### src/rtl/schedule_tracker.sv
// Receiving-end tracker for the Schedule sequencer: checks the broadcast state
// sequence, pulses stage starts, returns acks and flags protocol errors.
module schedule_tracker #(
    parameter int SEED_W  = 8,
    parameter int ROUND_W = 16,
    parameter int TIMEOUT = 255
) (
    input  logic               clk,
    input  logic               reset,
    input  logic [2:0]         state,
    input  logic [SEED_W-1:0]  seed_ID,
    input  logic               stage_done,
    output logic [4:0]         stage_start,
    output logic               stage_ack,
    output logic               busy,
    output logic [SEED_W-1:0]  seed_latched,
    output logic [ROUND_W-1:0] round_cnt,
    output logic               err_illegal,
    output logic               err_overrun,
    output logic               err_timeout
);

    localparam logic [2:0] ST_IDLE      = 3'd0;
    localparam logic [2:0] ST_LOAD_SEED = 3'd1;
    localparam logic [2:0] ST_GEN_RAND  = 3'd2;
    localparam logic [2:0] ST_EVOLVE    = 3'd3;
    localparam logic [2:0] ST_WRITE_OUT = 3'd4;
    localparam logic [2:0] ST_DONE      = 3'd5;

    localparam logic [15:0]      WDOG_LOAD = 16'(TIMEOUT);
    localparam logic [ROUND_W-1:0] ROUND_ONE = {{(ROUND_W-1){1'b0}}, 1'b1};

    logic [2:0]         state_in_q, state_in_d;
    logic               done_in_q, done_in_d;
    logic [2:0]         state_q, state_d;
    logic [4:0]         start_q, start_d;
    logic               ack_q, ack_d;
    logic               busy_q, busy_d;
    logic [15:0]        wdog_q, wdog_d;
    logic [SEED_W-1:0]  seed_q, seed_d;
    logic [ROUND_W-1:0] round_q, round_d;
    logic               err_illegal_q, err_illegal_d;
    logic               err_overrun_q, err_overrun_d;
    logic               err_timeout_q, err_timeout_d;

    logic               transition;
    logic               legal;

    assign transition = (state_in_q != state_q);

    always_comb begin
        legal = 1'b0;
        case ({state_q, state_in_q})
            {ST_IDLE,      ST_LOAD_SEED}: legal = 1'b1;
            {ST_LOAD_SEED, ST_GEN_RAND }: legal = 1'b1;
            {ST_GEN_RAND,  ST_EVOLVE   }: legal = 1'b1;
            {ST_EVOLVE,    ST_WRITE_OUT}: legal = 1'b1;
            {ST_WRITE_OUT, ST_GEN_RAND }: legal = 1'b1;
            {ST_WRITE_OUT, ST_DONE     }: legal = 1'b1;
            {ST_DONE,      ST_IDLE     }: legal = 1'b1;
            default:                      legal = 1'b0;
        endcase
    end

    // A done arriving with a transition is credited to the old stage first;
    // the transition then overrides busy/ack for the new stage.
    always_comb begin
        state_in_d    = state;
        done_in_d     = stage_done;
        state_d       = state_q;
        start_d       = 5'd0;
        ack_d         = ack_q;
        busy_d        = busy_q;
        wdog_d        = wdog_q;
        seed_d        = seed_q;
        round_d       = round_q;
        err_illegal_d = err_illegal_q;
        err_overrun_d = err_overrun_q;
        err_timeout_d = err_timeout_q;

        if (busy_q) begin
            if (done_in_q) begin
                busy_d = 1'b0;
                ack_d  = 1'b1;
            end else begin
                if (wdog_q <= 16'd1) begin
                    err_timeout_d = 1'b1;
                    busy_d        = 1'b0;
                end else begin
                    wdog_d = wdog_q - 16'd1;
                end
                if (transition) begin
                    err_overrun_d = 1'b1;
                end
            end
        end

        if (transition) begin
            state_d = state_in_q;
            busy_d  = 1'b0;
            ack_d   = 1'b0;
            if (!legal) begin
                err_illegal_d = 1'b1;
            end else begin
                case (state_in_q)
                    ST_LOAD_SEED: begin
                        start_d = 5'b00001;
                        seed_d  = seed_ID;
                    end
                    ST_GEN_RAND:  start_d = 5'b00010;
                    ST_EVOLVE:    start_d = 5'b00100;
                    ST_WRITE_OUT: start_d = 5'b01000;
                    ST_DONE:      round_d = round_q + ROUND_ONE;
                    default:      start_d = 5'b00000;
                endcase
                if (start_d != 5'b00000) begin
                    busy_d = 1'b1;
                    wdog_d = WDOG_LOAD;
                end
            end
        end
    end

    always_ff @(posedge clk or negedge reset) begin
        if (!reset) begin
            state_in_q    <= ST_IDLE;
            done_in_q     <= 1'b0;
            state_q       <= ST_IDLE;
            start_q       <= 5'd0;
            ack_q         <= 1'b0;
            busy_q        <= 1'b0;
            wdog_q        <= 16'd0;
            seed_q        <= '0;
            round_q       <= '0;
            err_illegal_q <= 1'b0;
            err_overrun_q <= 1'b0;
            err_timeout_q <= 1'b0;
        end else begin
            state_in_q    <= state_in_d;
            done_in_q     <= done_in_d;
            state_q       <= state_d;
            start_q       <= start_d;
            ack_q         <= ack_d;
            busy_q        <= busy_d;
            wdog_q        <= wdog_d;
            seed_q        <= seed_d;
            round_q       <= round_d;
            err_illegal_q <= err_illegal_d;
            err_overrun_q <= err_overrun_d;
            err_timeout_q <= err_timeout_d;
        end
    end

    assign stage_start  = start_q;
    assign stage_ack    = ack_q;
    assign busy         = busy_q;
    assign seed_latched = seed_q;
    assign round_cnt    = round_q;
    assign err_illegal  = err_illegal_q;
    assign err_overrun  = err_overrun_q;
    assign err_timeout  = err_timeout_q;

endmodule

### config.mk
export PLATFORM = ihp-sg13g2
export DESIGN_NAME = schedule_tracker
export DESIGN_NICKNAME = d
export VERILOG_FILES = /design/src/rtl/schedule_tracker.sv
export SDC_FILE = /design/constraint.sdc
export NUM_CORES = 1
export LEC_CHECK = 0
export BUFFER_PORTS_ARGS = -buffer_cell sg13g2_buf_2
export CAP_MARGIN = 5
export CORE_ASPECT_RATIO = 2
export CORE_MARGIN = 20
export CORE_UTILIZATION = 40
export CTS_BUF_LIST = sg13g2_buf_4 sg13g2_buf_8 sg13g2_buf_16
export DETAILED_ROUTE_END_ITERATION = 16
export PLACE_DENSITY_LB_ADDON = 0.05
export SETUP_SLACK_MARGIN = 0.3
export SLEW_MARGIN = 20
export SYNTH_ARGS = -nofsm -noshare
export SYNTH_HDL_FRONTEND = slang
export SYNTH_SLANG_ARGS = --single-unit
### constraint.sdc
create_clock -name clk -period 1.6 [get_ports clk]
set_input_delay 0.08 -clock clk [delete_from_list [all_inputs] [get_ports clk]]
set_output_delay 0.08 -clock clk [all_outputs]
set_load 0.01 [all_outputs]
==> results of run 1 <==
-- cell usage after synthesis (7+ instances only) --
cell type	count
sg13g2_nor2_1	16
sg13g2_dfrbpq_1	56
sg13g2_inv_1	11
sg13g2_xnor2_1	17
sg13g2_o21ai_1	13
sg13g2_nand2_1	17
sg13g2_buf_1	8
sg13g2_and2_1	9
sg13g2_nor3_1	11
sg13g2_a21oi_1	11
sg13g2_mux2_1	8
sg13g2_nand4_1	7
sg13g2_nand3_1	25
-- routing by layer --
layer | part of all wire [%] | wire length, um
Metal3 | 34 | 3010
Metal5 | 0 | 0
Metal4 | 3.5 | 310
Metal2 | 63 | 5610
-- path summary, 6_finish.rpt --
| check | end | slack (ps) | cells past startpoint |
|---|---|---|---|
| min | seed_latched[4] | 90 | 2 |
| max in group asynchronous | wdog_q[10] | 940 | 3 |
| max | round_cnt[11] | 410 | 6 |
| min reg2reg | state_q[0] | 230 | 0 |
| max reg2reg | round_cnt[11] | 410 | 6 |
| min in group asynchronous | round_cnt[9] | 120 | 1 |
-- layout by cell type, fill, tap and decap left out --
| master | instances |
|---|---|
| sg13g2_a21o_1 | 2 |
| sg13g2_a21oi_1 | 11 |
| sg13g2_a221oi_1 | 2 |
| sg13g2_a22oi_1 | 3 |
| sg13g2_and2_1 | 9 |
| sg13g2_and3_1 | 2 |
| sg13g2_and4_1 | 2 |
| sg13g2_buf_1 | 20 |
| sg13g2_buf_2 | 53 |
| sg13g2_buf_4 | 1 |
| sg13g2_buf_8 | 9 |
| sg13g2_dfrbpq_1 | 52 |
| sg13g2_dfrbpq_2 | 4 |
| sg13g2_dlygate4sd3_1 | 4 |
| sg13g2_inv_1 | 11 |
| sg13g2_mux2_1 | 8 |
| sg13g2_mux2_2 | 1 |
| sg13g2_nand2_1 | 17 |
| sg13g2_nand2b_1 | 5 |
| sg13g2_nand3_1 | 25 |
| sg13g2_nand3b_1 | 3 |
| sg13g2_nand4_1 | 7 |
| sg13g2_nor2_1 | 15 |
| sg13g2_nor2_2 | 2 |
| sg13g2_nor2b_1 | 3 |
| sg13g2_nor2b_2 | 1 |
| sg13g2_nor3_1 | 9 |
| sg13g2_nor3_2 | 3 |
| sg13g2_nor4_1 | 1 |
| sg13g2_nor4_2 | 4 |
| sg13g2_o21ai_1 | 13 |
| sg13g2_or4_2 | 1 |
| sg13g2_tielo | 1 |
| sg13g2_xnor2_1 | 17 |
| sg13g2_xor2_1 | 3 |
-- timing repair --
item	4_1_cts	5_1_grt
pin swaps	3	4
hold buffers	4	0
resized for setup	0	12
setup buffers	3	6
endpoints found under the setup margin	3	26
hold endpoints to repair	4	0
-- cell type report --
cell class | instances | area share (%)
Inverter | 11 | 1.08
Tie cell | 1 | 0.131
Sequential cell | 56 | 49.5
Timing Repair Buffer | 78 | 12.7
Multi-Input combinational cell | 169 | 32.8
Clock buffer | 9 | 3.82
-- power groups by stage --
| stage | registers, mW | clock network [mW] | logic [mW] |
|---|---|---|---|
| 4_1_cts | 2.05 | 0.756 | 0.223 |
| 5_1_grt | 2.06 | 0.798 | 0.244 |
| 2_1_floorplan | 2.07 | 0 | 0.0968 |
| 3_5_place_dp | 2.07 | 0 | 0.216 |
| 3_3_place_gp | 2.07 | 0 | 0.215 |
| 6_report | 2.05 | 0.736 | 0.220 |
-- per-stage QoR --
stage | hold WS [ps] | cells
5_1_grt | 79.6 | 324
6_report | 91.0 | 324
3_3_place_gp | 172 | 302
3_5_place_dp | 171 | 302
4_1_cts | 79.4 | 318
2_1_floorplan | 112 | 249
-- critical path, delay by kind of cell, from the launching register on --
family / cells / cell delay [ps]
xor gates and xnor gates: 1 / 110
DFF: 1 / 230
buffers and inverters: 1 / 140
and+or+nand+nor: 4 / 600
-- state kept, by name, summed over array words and instances (netlist names) --
register / cells
err_illegal: 1
err_overrun: 1
busy: 1
wdog_q: 16
seed_latched: 8
err_timeout: 1
stage_ack: 1
state_q: 3
round_cnt: 16
state_in_q: 3
stage_start: 4
done_in_q: 1
-- kinds of logic (layout without fill, tap and decap cells) --
group,Yosys count,count (layout),share of synthesized area (%)
compound gates,31,31,6.46
xor+xnor,20,20,6.16
buf+inv,23,98,3.62
flops,56,56,58.2
mux,9,9,3.50
other cells,1,1,0.154
simple gates,109,109,21.9
==> out/qor.yml, run 1 <==
grt_first_pass_wirelength_um: 13500
postLayoutCoreUtil_pct: 49.4
cellPowerDensity_nw_per_um2: 542
netlist_instances: 249
slew_viol_final: 0
place_worst_setup_slack_ps: 259
numCtsBuffers: 9
num-nets-final: 340
synth_top_flop_cell: "sg13g2_dfrbpq_1"
fanout_violations: 0
gp_routability_congestion: 0.520
critical_path.startpoint_type: "flop"
netSwitchingFraction_pct: 16.2
max_slew_margin_pct: 90.1
fillCellCount: 664
min_from: "seed_ID[4]"
leakagePower_nw: 382
route.antenna.remaining_nets: 0
insertion_delay_ps: 180
synth_cell_types: 33
drt-pass1-iter-count: 4
syn_area_per_cell_um2: 18.9
floorplan.initialDensity_pct: 41.9
syn-num-nets: 263
pwr-share-seq_pct: 68.2
tapcell_count: 0
synth.top_cell.area_share_pct: 58.2
port-buffer-count: 46
post-route-period-util_pct: 74.4
ys_warn_count: 1
hold_class: "input pin to flop"
postRouteWirelength_um: 8920
finalInstanceArea_um2: 5560
grt-ovfl-total: 0
avgRoutedWirePerCell_um: 27.5
global_route.peak_usage_layer: "Metal2"
grt_setup_unrepaired: "no"
drv.max_cap_violation_count: 0
grt_antenna_before_repair: 0
crit_chain: "and2_1, nand4_1, nor3_2, buf_2, nand3_1, xnor2_1"
timing.critical_path.fanout_max: 8
drc: 0
critPathMaxStageDelay_ps: 230
antennaDiodeCount: 0
synthesis.area_um2: 4710
register_area_um2: 2750
power_report.internal_total_mw: 2.52
netSwitchingPower_mw: 0.489
drtIter0Drc: 62
layout_setup_ws_ps: 409
run_status: "complete, no violations"
htree_num_levels: 3
final.setup_skew_ps: 2.63
arrival_ps: 1250
timing_hold_violations_final: 0
io_pins: 48
slowest_stage: "sg13g2_dfrbpq_2"
placement_rows: 39
detail_route.vias_per_cell: 6.16
drive_above_1_share_pct: 24.4
max-vdd-ir-drop_uv: 3000
placedInstanceArea_um2: 5160
metal2_routing_resource_usage_after_global_routing_pct: 17.8
worst_r2r_startpoint: "state_q[2]"
number_of_register_bits_inferred_by_synthesis: 56
p_total_mw: 3.01
clockPowerShare_pct: 24.4
clock_tree_from_tritoncts: "built"
use_metal3_pct: 6.20
groute.layer.metal4.usage_pct: 0.107
cts_sinks: 56
worst-slew-pin-transition_ps: 248
maximum_number_of_pins_on_one_net_before_global_route_repair: 9
floorplan.die.width_um: 117
clk_path_buf_depth: 2
fmax_mhz: 840
core_area_um2: 11300
cts.root.buffer_cell: "sg13g2_buf_8"
yosys.area.top_type: "sg13g2_dfrbpq_1"
totalNegativeSetupSlack_ps: 0
place.detailed.hpwl_um: 7020
groute.usage.overall_pct: 5.60
synth_seq_area_share_pct: 58.2
yosys-top-cells-area: "sg13g2_dfrbpq_1 58%, sg13g2_xnor2_1 5.2%, sg13g2_nand3_1 4.8%"
clkSlewWorstSetupHoldPaths_ps: 30
setup-violations-final: 0
fp.dieH_um: 194
number_of_global_route_vias_before_repair: 2016
die_area_um2: 22600
cp_data_required_time_ps: 1660
finalCriticalPeriod_ps: 1190
flow.area_growth_from_synthesis_pct: 17.9
num_vias: 1995
power.share.combinational_pct: 7.3
multi_input_logic_area_um2: 1820
setup.worst_path.class: "flop to flop"
timing.critical_path.from: "state_q[2]"
crit_path_end_kind: "flop"
No activity file was read; power rests on OpenSTA's default activity.
==> inputs of run 2 (changes only) <==
Clock period 1.6 ns to 1.2 ns, I/O delays scaled along.
==> run 2 against run 1 <==
  * Setup slack worse by 300 ps
  * Via count up 14%
  * Clock power up 39%
  * Wire length up 8.9%
  * Clock skew up 1.4 ps
  * Design area up 18%
  * First-iteration DRC count up 45%
  * Clock-buffer cell count unchanged
  * Critical endpoint is now wdog_q[10]
  * Largest cell class unchanged
==> out/qor.yml, run 2 (synthesis gave the netlist of run 1 again) <==
run_status: "complete, no violations"
leakagePower_nw: 339
wl_metal2_um: 6210
placed_cells: 330
numCtsBuffers: 9
power.share.combinational_pct: 9.4
postRouteWirelength_um: 9710
drc: 0
min_path_cells: 2
insertion_delay_ps: 180
htree_num_levels: 3
postLayoutCoreUtil_pct: 58.3
cts.root.buffer_cell: "sg13g2_buf_8"
worst-slew-pin-transition_ps: 202
cellPowerDensity_nw_per_um2: 632
cts_sinks: 56
max-vdd-ir-drop_uv: 5040
final.setup_skew_ps: 4.02
gp_routability_congestion: 0.518
slew_viol_final: 0
drt-pass1-iter-count: 4
fin_cells: 404
groute.usage.overall_pct: 6.05
io_pins: 48
clkSlewWorstSetupHoldPaths_ps: 30
crit_path_end_kind: "flop"
maximum_number_of_pins_on_one_net_before_global_route_repair: 9
netSwitchingFraction_pct: 17.1
clockPowerShare_pct: 24.7
min_to: "seed_latched[5]"
antennaDiodeCount: 0
placedInstanceArea_um2: 5440
fillCellCount: 600
timing_hold_violations_final: 0
fanout_violations: 0
floorplan.initialDensity_pct: 41.9
core_area_um2: 11300
num_vias: 2276
min_from: "seed_ID[5]"
critical_path.startpoint_type: "flop"
fin_hold_ws_ps: 73.8
power_report.internal_total_mw: 3.44
pwr-share-seq_pct: 66.0
layout_common_cells: "70 x sg13g2_buf_2, 58 x sg13g2_buf_1, 40 x sg13g2_dfrbpq_1"
route.antenna.remaining_nets: 0
reg2reg_depth: 7
placement_rows: 39
clk_path_buf_depth: 2
flow.area_growth_from_synthesis_pct: 39.3
num-nets-final: 413
netSwitchingPower_mw: 0.709
worst_r2r_startpoint: "wdog_q[1]"
max_slew_margin_pct: 91.9
fp.dieH_um: 194
finalCriticalPeriod_ps: 1090
setup-violations-final: 0
cp_data_required_time_ps: 1250
post-route-period-util_pct: 90.9
place_worst_setup_slack_ps: -17.4
final_common_cell: "sg13g2_buf_2"
totalNegativeSetupSlack_ps: 0
layout_setup_ws_ps: 109
avgRoutedWirePerCell_um: 24.0
detail_route.vias_per_cell: 5.63
grt-ovfl-total: 0
port-buffer-count: 46
wl_metal3_um: 3330
grt_first_pass_wirelength_um: 14800
setup.worst_path.class: "flop to flop"
timing.critical_path.fanout_max: 4
number_of_global_route_vias_before_repair: 2237
grt_antenna_before_repair: 0
hold_class: "input pin to flop"
p_total_mw: 4.15
drive_above_1_share_pct: 39.6
clock_tree_from_tritoncts: "built"
regToRegSetupSlack_ps: 110
fmax_mhz: 917
drtIter0Drc: 90
place.detailed.hpwl_um: 7210
metal4_length_um: 178
drv.max_cap_violation_count: 0
finalInstanceArea_um2: 6560
die_area_um2: 22600
tapcell_count: 0
floorplan.die.width_um: 117
grt_setup_unrepaired: "yes"
worstReg2RegEnd: "wdog_q[10]"
arrival_ps: 1140
[run 2: changes by cell type in the layout (fill, tap and decap cells not counted), sizes merged]
cell and change:
inv +7, buf +73
[run 2: metal layers]
layer	global-route usage, %	vias up	part of all wire (%)
Metal1	-	1218	-
Metal2	18.9	1032	64
Metal3	7.06	26	34
Metal4	0	0	1.8
Metal5	0	-	0
[run 2: power groups by stage]
stage               combinational [mW]  clock, mW  sequential [mW]
detailed placement               0.330          0             2.75
floorplan                        0.131          0             2.77
global placement                 0.327          0             2.75
global route                     0.423       1.11             2.75
CTS                              0.366       1.05             2.74
finish                           0.390       1.02             2.74
[run 2: final cells by class]
type / count / area, um2 / share of cell area, %
clock buffers: 9 / 212 / 3.23
clock inverters: 7 / 38.1 / 0.580
inverters: 11 / 61.7 / 0.940
multi-input cells: 169 / 1960 / 29.8
flip-flops and latches: 56 / 2770 / 42.2
tie cells: 1 / 7.26 / 0.111
repair buffers: 151 / 1520 / 23.1
[run 2: worst max path at each step]
| stage | from | endpoint | slack, ps |
|---|---|---|---|
| 2_1_floorplan | state_in_q[0] | round_cnt[15] | 60 |
| 3_3_place_gp | state_q[2] | seed_latched[0] | 40 |
| 3_5_place_dp | state_q[1] | wdog_q[12] | -20 |
| 4_1_cts | wdog_q[7] | wdog_q[9] | 120 |
| 5_1_grt | wdog_q[1] | wdog_q[0] | 60 |
| 6_report | wdog_q[1] | wdog_q[10] | 110 |
[run 2: worst max-delay path, cell delays in order, from the launching register on]
cell             delay, ps
sg13g2_dfrbpq_2        200
sg13g2_buf_1            80
sg13g2_nor3_2          100
sg13g2_and3_2          190
sg13g2_nand2_2         130
sg13g2_buf_4           120
sg13g2_a22oi_1          70
sg13g2_a21oi_1          80
[run 2: repair_timing]
item                                   CTS  global route
endpoints found under the hold margin    4             0
resized for setup                       50            26
pin swaps                               38            25
setup buffers                           40            14
hold buffers                             4             0
setup endpoints to repair               45            46
==> inputs of run 3 (changes only) <==
Settings changed: RECOVER_POWER from default to 100, SETUP_SLACK_MARGIN 0.3 to 0.2.
==> run 3 against run 2 <==
  * Sequential share of layout area grew 1.4 points
  * Global-route usage grew 0.20 points
  * Via count shrank 1.5%
  * Critical path depth grew 1
  * Cell count shrank 2.5%
  * Largest cell class unchanged
  * Clock skew grew 0.58 ps
==> out/qor.yml, run 3 (synthesis gave the netlist of run 1 again) <==
avgRoutedWirePerCell_um: 24.5
grt-ovfl-total: 0
port-buffer-count: 46
critical_path.startpoint_type: "flop"
drc: 0
groute.usage.overall_pct: 6.25
placement_rows: 39
p_total_mw: 4.11
postLayoutCoreUtil_pct: 56.3
register_area_um2: 2760
hold_class: "input pin to flop"
layout_common_cells: "93 x sg13g2_buf_1, 46 x sg13g2_dfrbpq_1, 29 x sg13g2_buf_2"
io_pins: 48
fp.dieH_um: 194
flow.area_growth_from_synthesis_pct: 34.3
num-nets-final: 405
place.detailed.hpwl_um: 7190
number_of_global_route_vias_before_repair: 2301
run_status: "complete, no violations"
crit_chain: "buf_1, buf_8, nor2b_1, mux2_2, nand3_1, nand4_1, buf_8, a221oi_1"
slew_viol_final: 0
final_common_cell: "sg13g2_buf_1"
drive_above_1_share_pct: 24.6
critPathMaxStageDelay_ps: 190
tapcell_count: 0
clkSlewWorstSetupHoldPaths_ps: 30
drt-pass1-iter-count: 4
fanout_violations: 0
cts.root.buffer_cell: "sg13g2_buf_8"
detail_route.vias_per_cell: 5.69
maximum_number_of_pins_on_one_net_before_global_route_repair: 9
htree_num_levels: 3
setup.worst_path.class: "flop to flop"
timing_hold_violations_final: 0
gp_routability_congestion: 0.521
floorplan.die.width_um: 117
path_common_cell: "sg13g2_buf_8"
drtIter0Drc: 133
clk_path_buf_depth: 2
worst-path-buf-inv: 3
postRouteWirelength_um: 9660
cts_sinks: 56
cellPowerDensity_nw_per_um2: 649
insertion_delay_ps: 180
route.antenna.remaining_nets: 0
core_area_um2: 11300
max-vdd-ir-drop_uv: 4240
placed_cells: 334
slowest_stage: "sg13g2_nand4_1"
num_vias: 2241
drv.max_cap_violation_count: 0
crit_family: "buffers and inverters"
finalCriticalPeriod_ps: 1110
timing.critical_path.fanout_max: 8
final.setup_skew_ps: 4.61
place_worst_setup_slack_ps: 25.7
floorplan.initialDensity_pct: 41.9
antennaDiodeCount: 0
cp_data_required_time_ps: 1240
clock_tree_from_tritoncts: "built"
die_area_um2: 22600
leakagePower_nw: 342
layout_setup_ws_ps: 87.3
grt_antenna_before_repair: 0
crit_path_end_kind: "flop"
numCtsBuffers: 9
grt_setup_unrepaired: "yes"
worst-slew-pin-transition_ps: 243
fillCellCount: 640
arrival_ps: 1150
totalNegativeSetupSlack_ps: 0
multi_input_logic_area_um2: 1910
grt_first_pass_wirelength_um: 15300
post-route-period-util_pct: 92.7
fin_cells: 394
fmax_mhz: 899
max_slew_margin_pct: 90.3
setup-violations-final: 0
==> run 3: cell types whose count changed in the layout (fill, tap and decap cells not counted), moves of 2 or more <==
cell,previous run,this run
sg13g2_nor3_1,5,7
sg13g2_and2_2,4,1
sg13g2_and2_1,5,8
sg13g2_buf_8,22,20
sg13g2_buf_2,70,29
sg13g2_nand2_2,14,5
sg13g2_dfrbpq_1,40,46
sg13g2_buf_1,58,93
sg13g2_nand2_1,3,12
sg13g2_nor3_2,7,5
sg13g2_dfrbpq_2,16,10
==> run 3: path summary, 6_finish.rpt <==
check	from	endpoint	slack, ps	depth (start not counted)
setup / recovery	state_in_q[0]	wdog_q[9]	90	8
hold / removal	seed_ID[6]	seed_latched[6]	70	2
setup reg to reg	state_in_q[0]	wdog_q[9]	90	8
hold reg to reg	err_timeout	err_timeout	280	2
max in group asynchronous	reset	stage_start[2]	480	3
min in group asynchronous	reset	round_cnt[11]	170	1
==> run 3: metal layers <==
metal | vias up | GRT usage [%] | wire [um]
Metal3 | 67 | 7.82 | 3420
Metal2 | 974 | 18.5 | 5810
Metal1 | 1200 | - | -
Metal4 | 0 | 0.299 | 433
Metal5 | - | 0 | 0
==> run 3: layout make-up <==
class	count	area share (%)
flip-flops and latches	56	43.6
multi-input cells	169	30.2
repair buffers	143	21.3
clock buffers	9	3.35
inverters	11	0.946
clock inverters	5	0.430
tie cells	1	0.115
==> run 3: per-stage QoR <==
step / hold WS (ps) / area (um2)
2_1_floorplan: 92.1 / 4740
3_3_place_gp: 152 / 5480
3_5_place_dp: 153 / 5480
4_1_cts: 58.9 / 6210
5_1_grt: 54.3 / 6330
6_report: 69.9 / 6330
==> run 3: what timing repair did <==
| item | CTS | global route |
|---|---|---|
| cloned | 0 | 0 |
| gates resized for setup | 35 | 24 |
| pin swaps | 26 | 13 |
| endpoints found under the setup margin | 40 | 46 |
| setup buffers | 32 | 10 |
| endpoints found under the hold margin | 4 | 0 |
| hold buffers | 4 | 0 |
==> run 3: where the power goes <==
part / total [mW] / internal [mW] / switching, mW
sequential: 2.71 / 2.66 / 0.0517
clock: 1.02 / 0.565 / 0.451
combinational: 0.381 / 0.184 / 0.197
total: 4.11 / 3.41 / 0.699
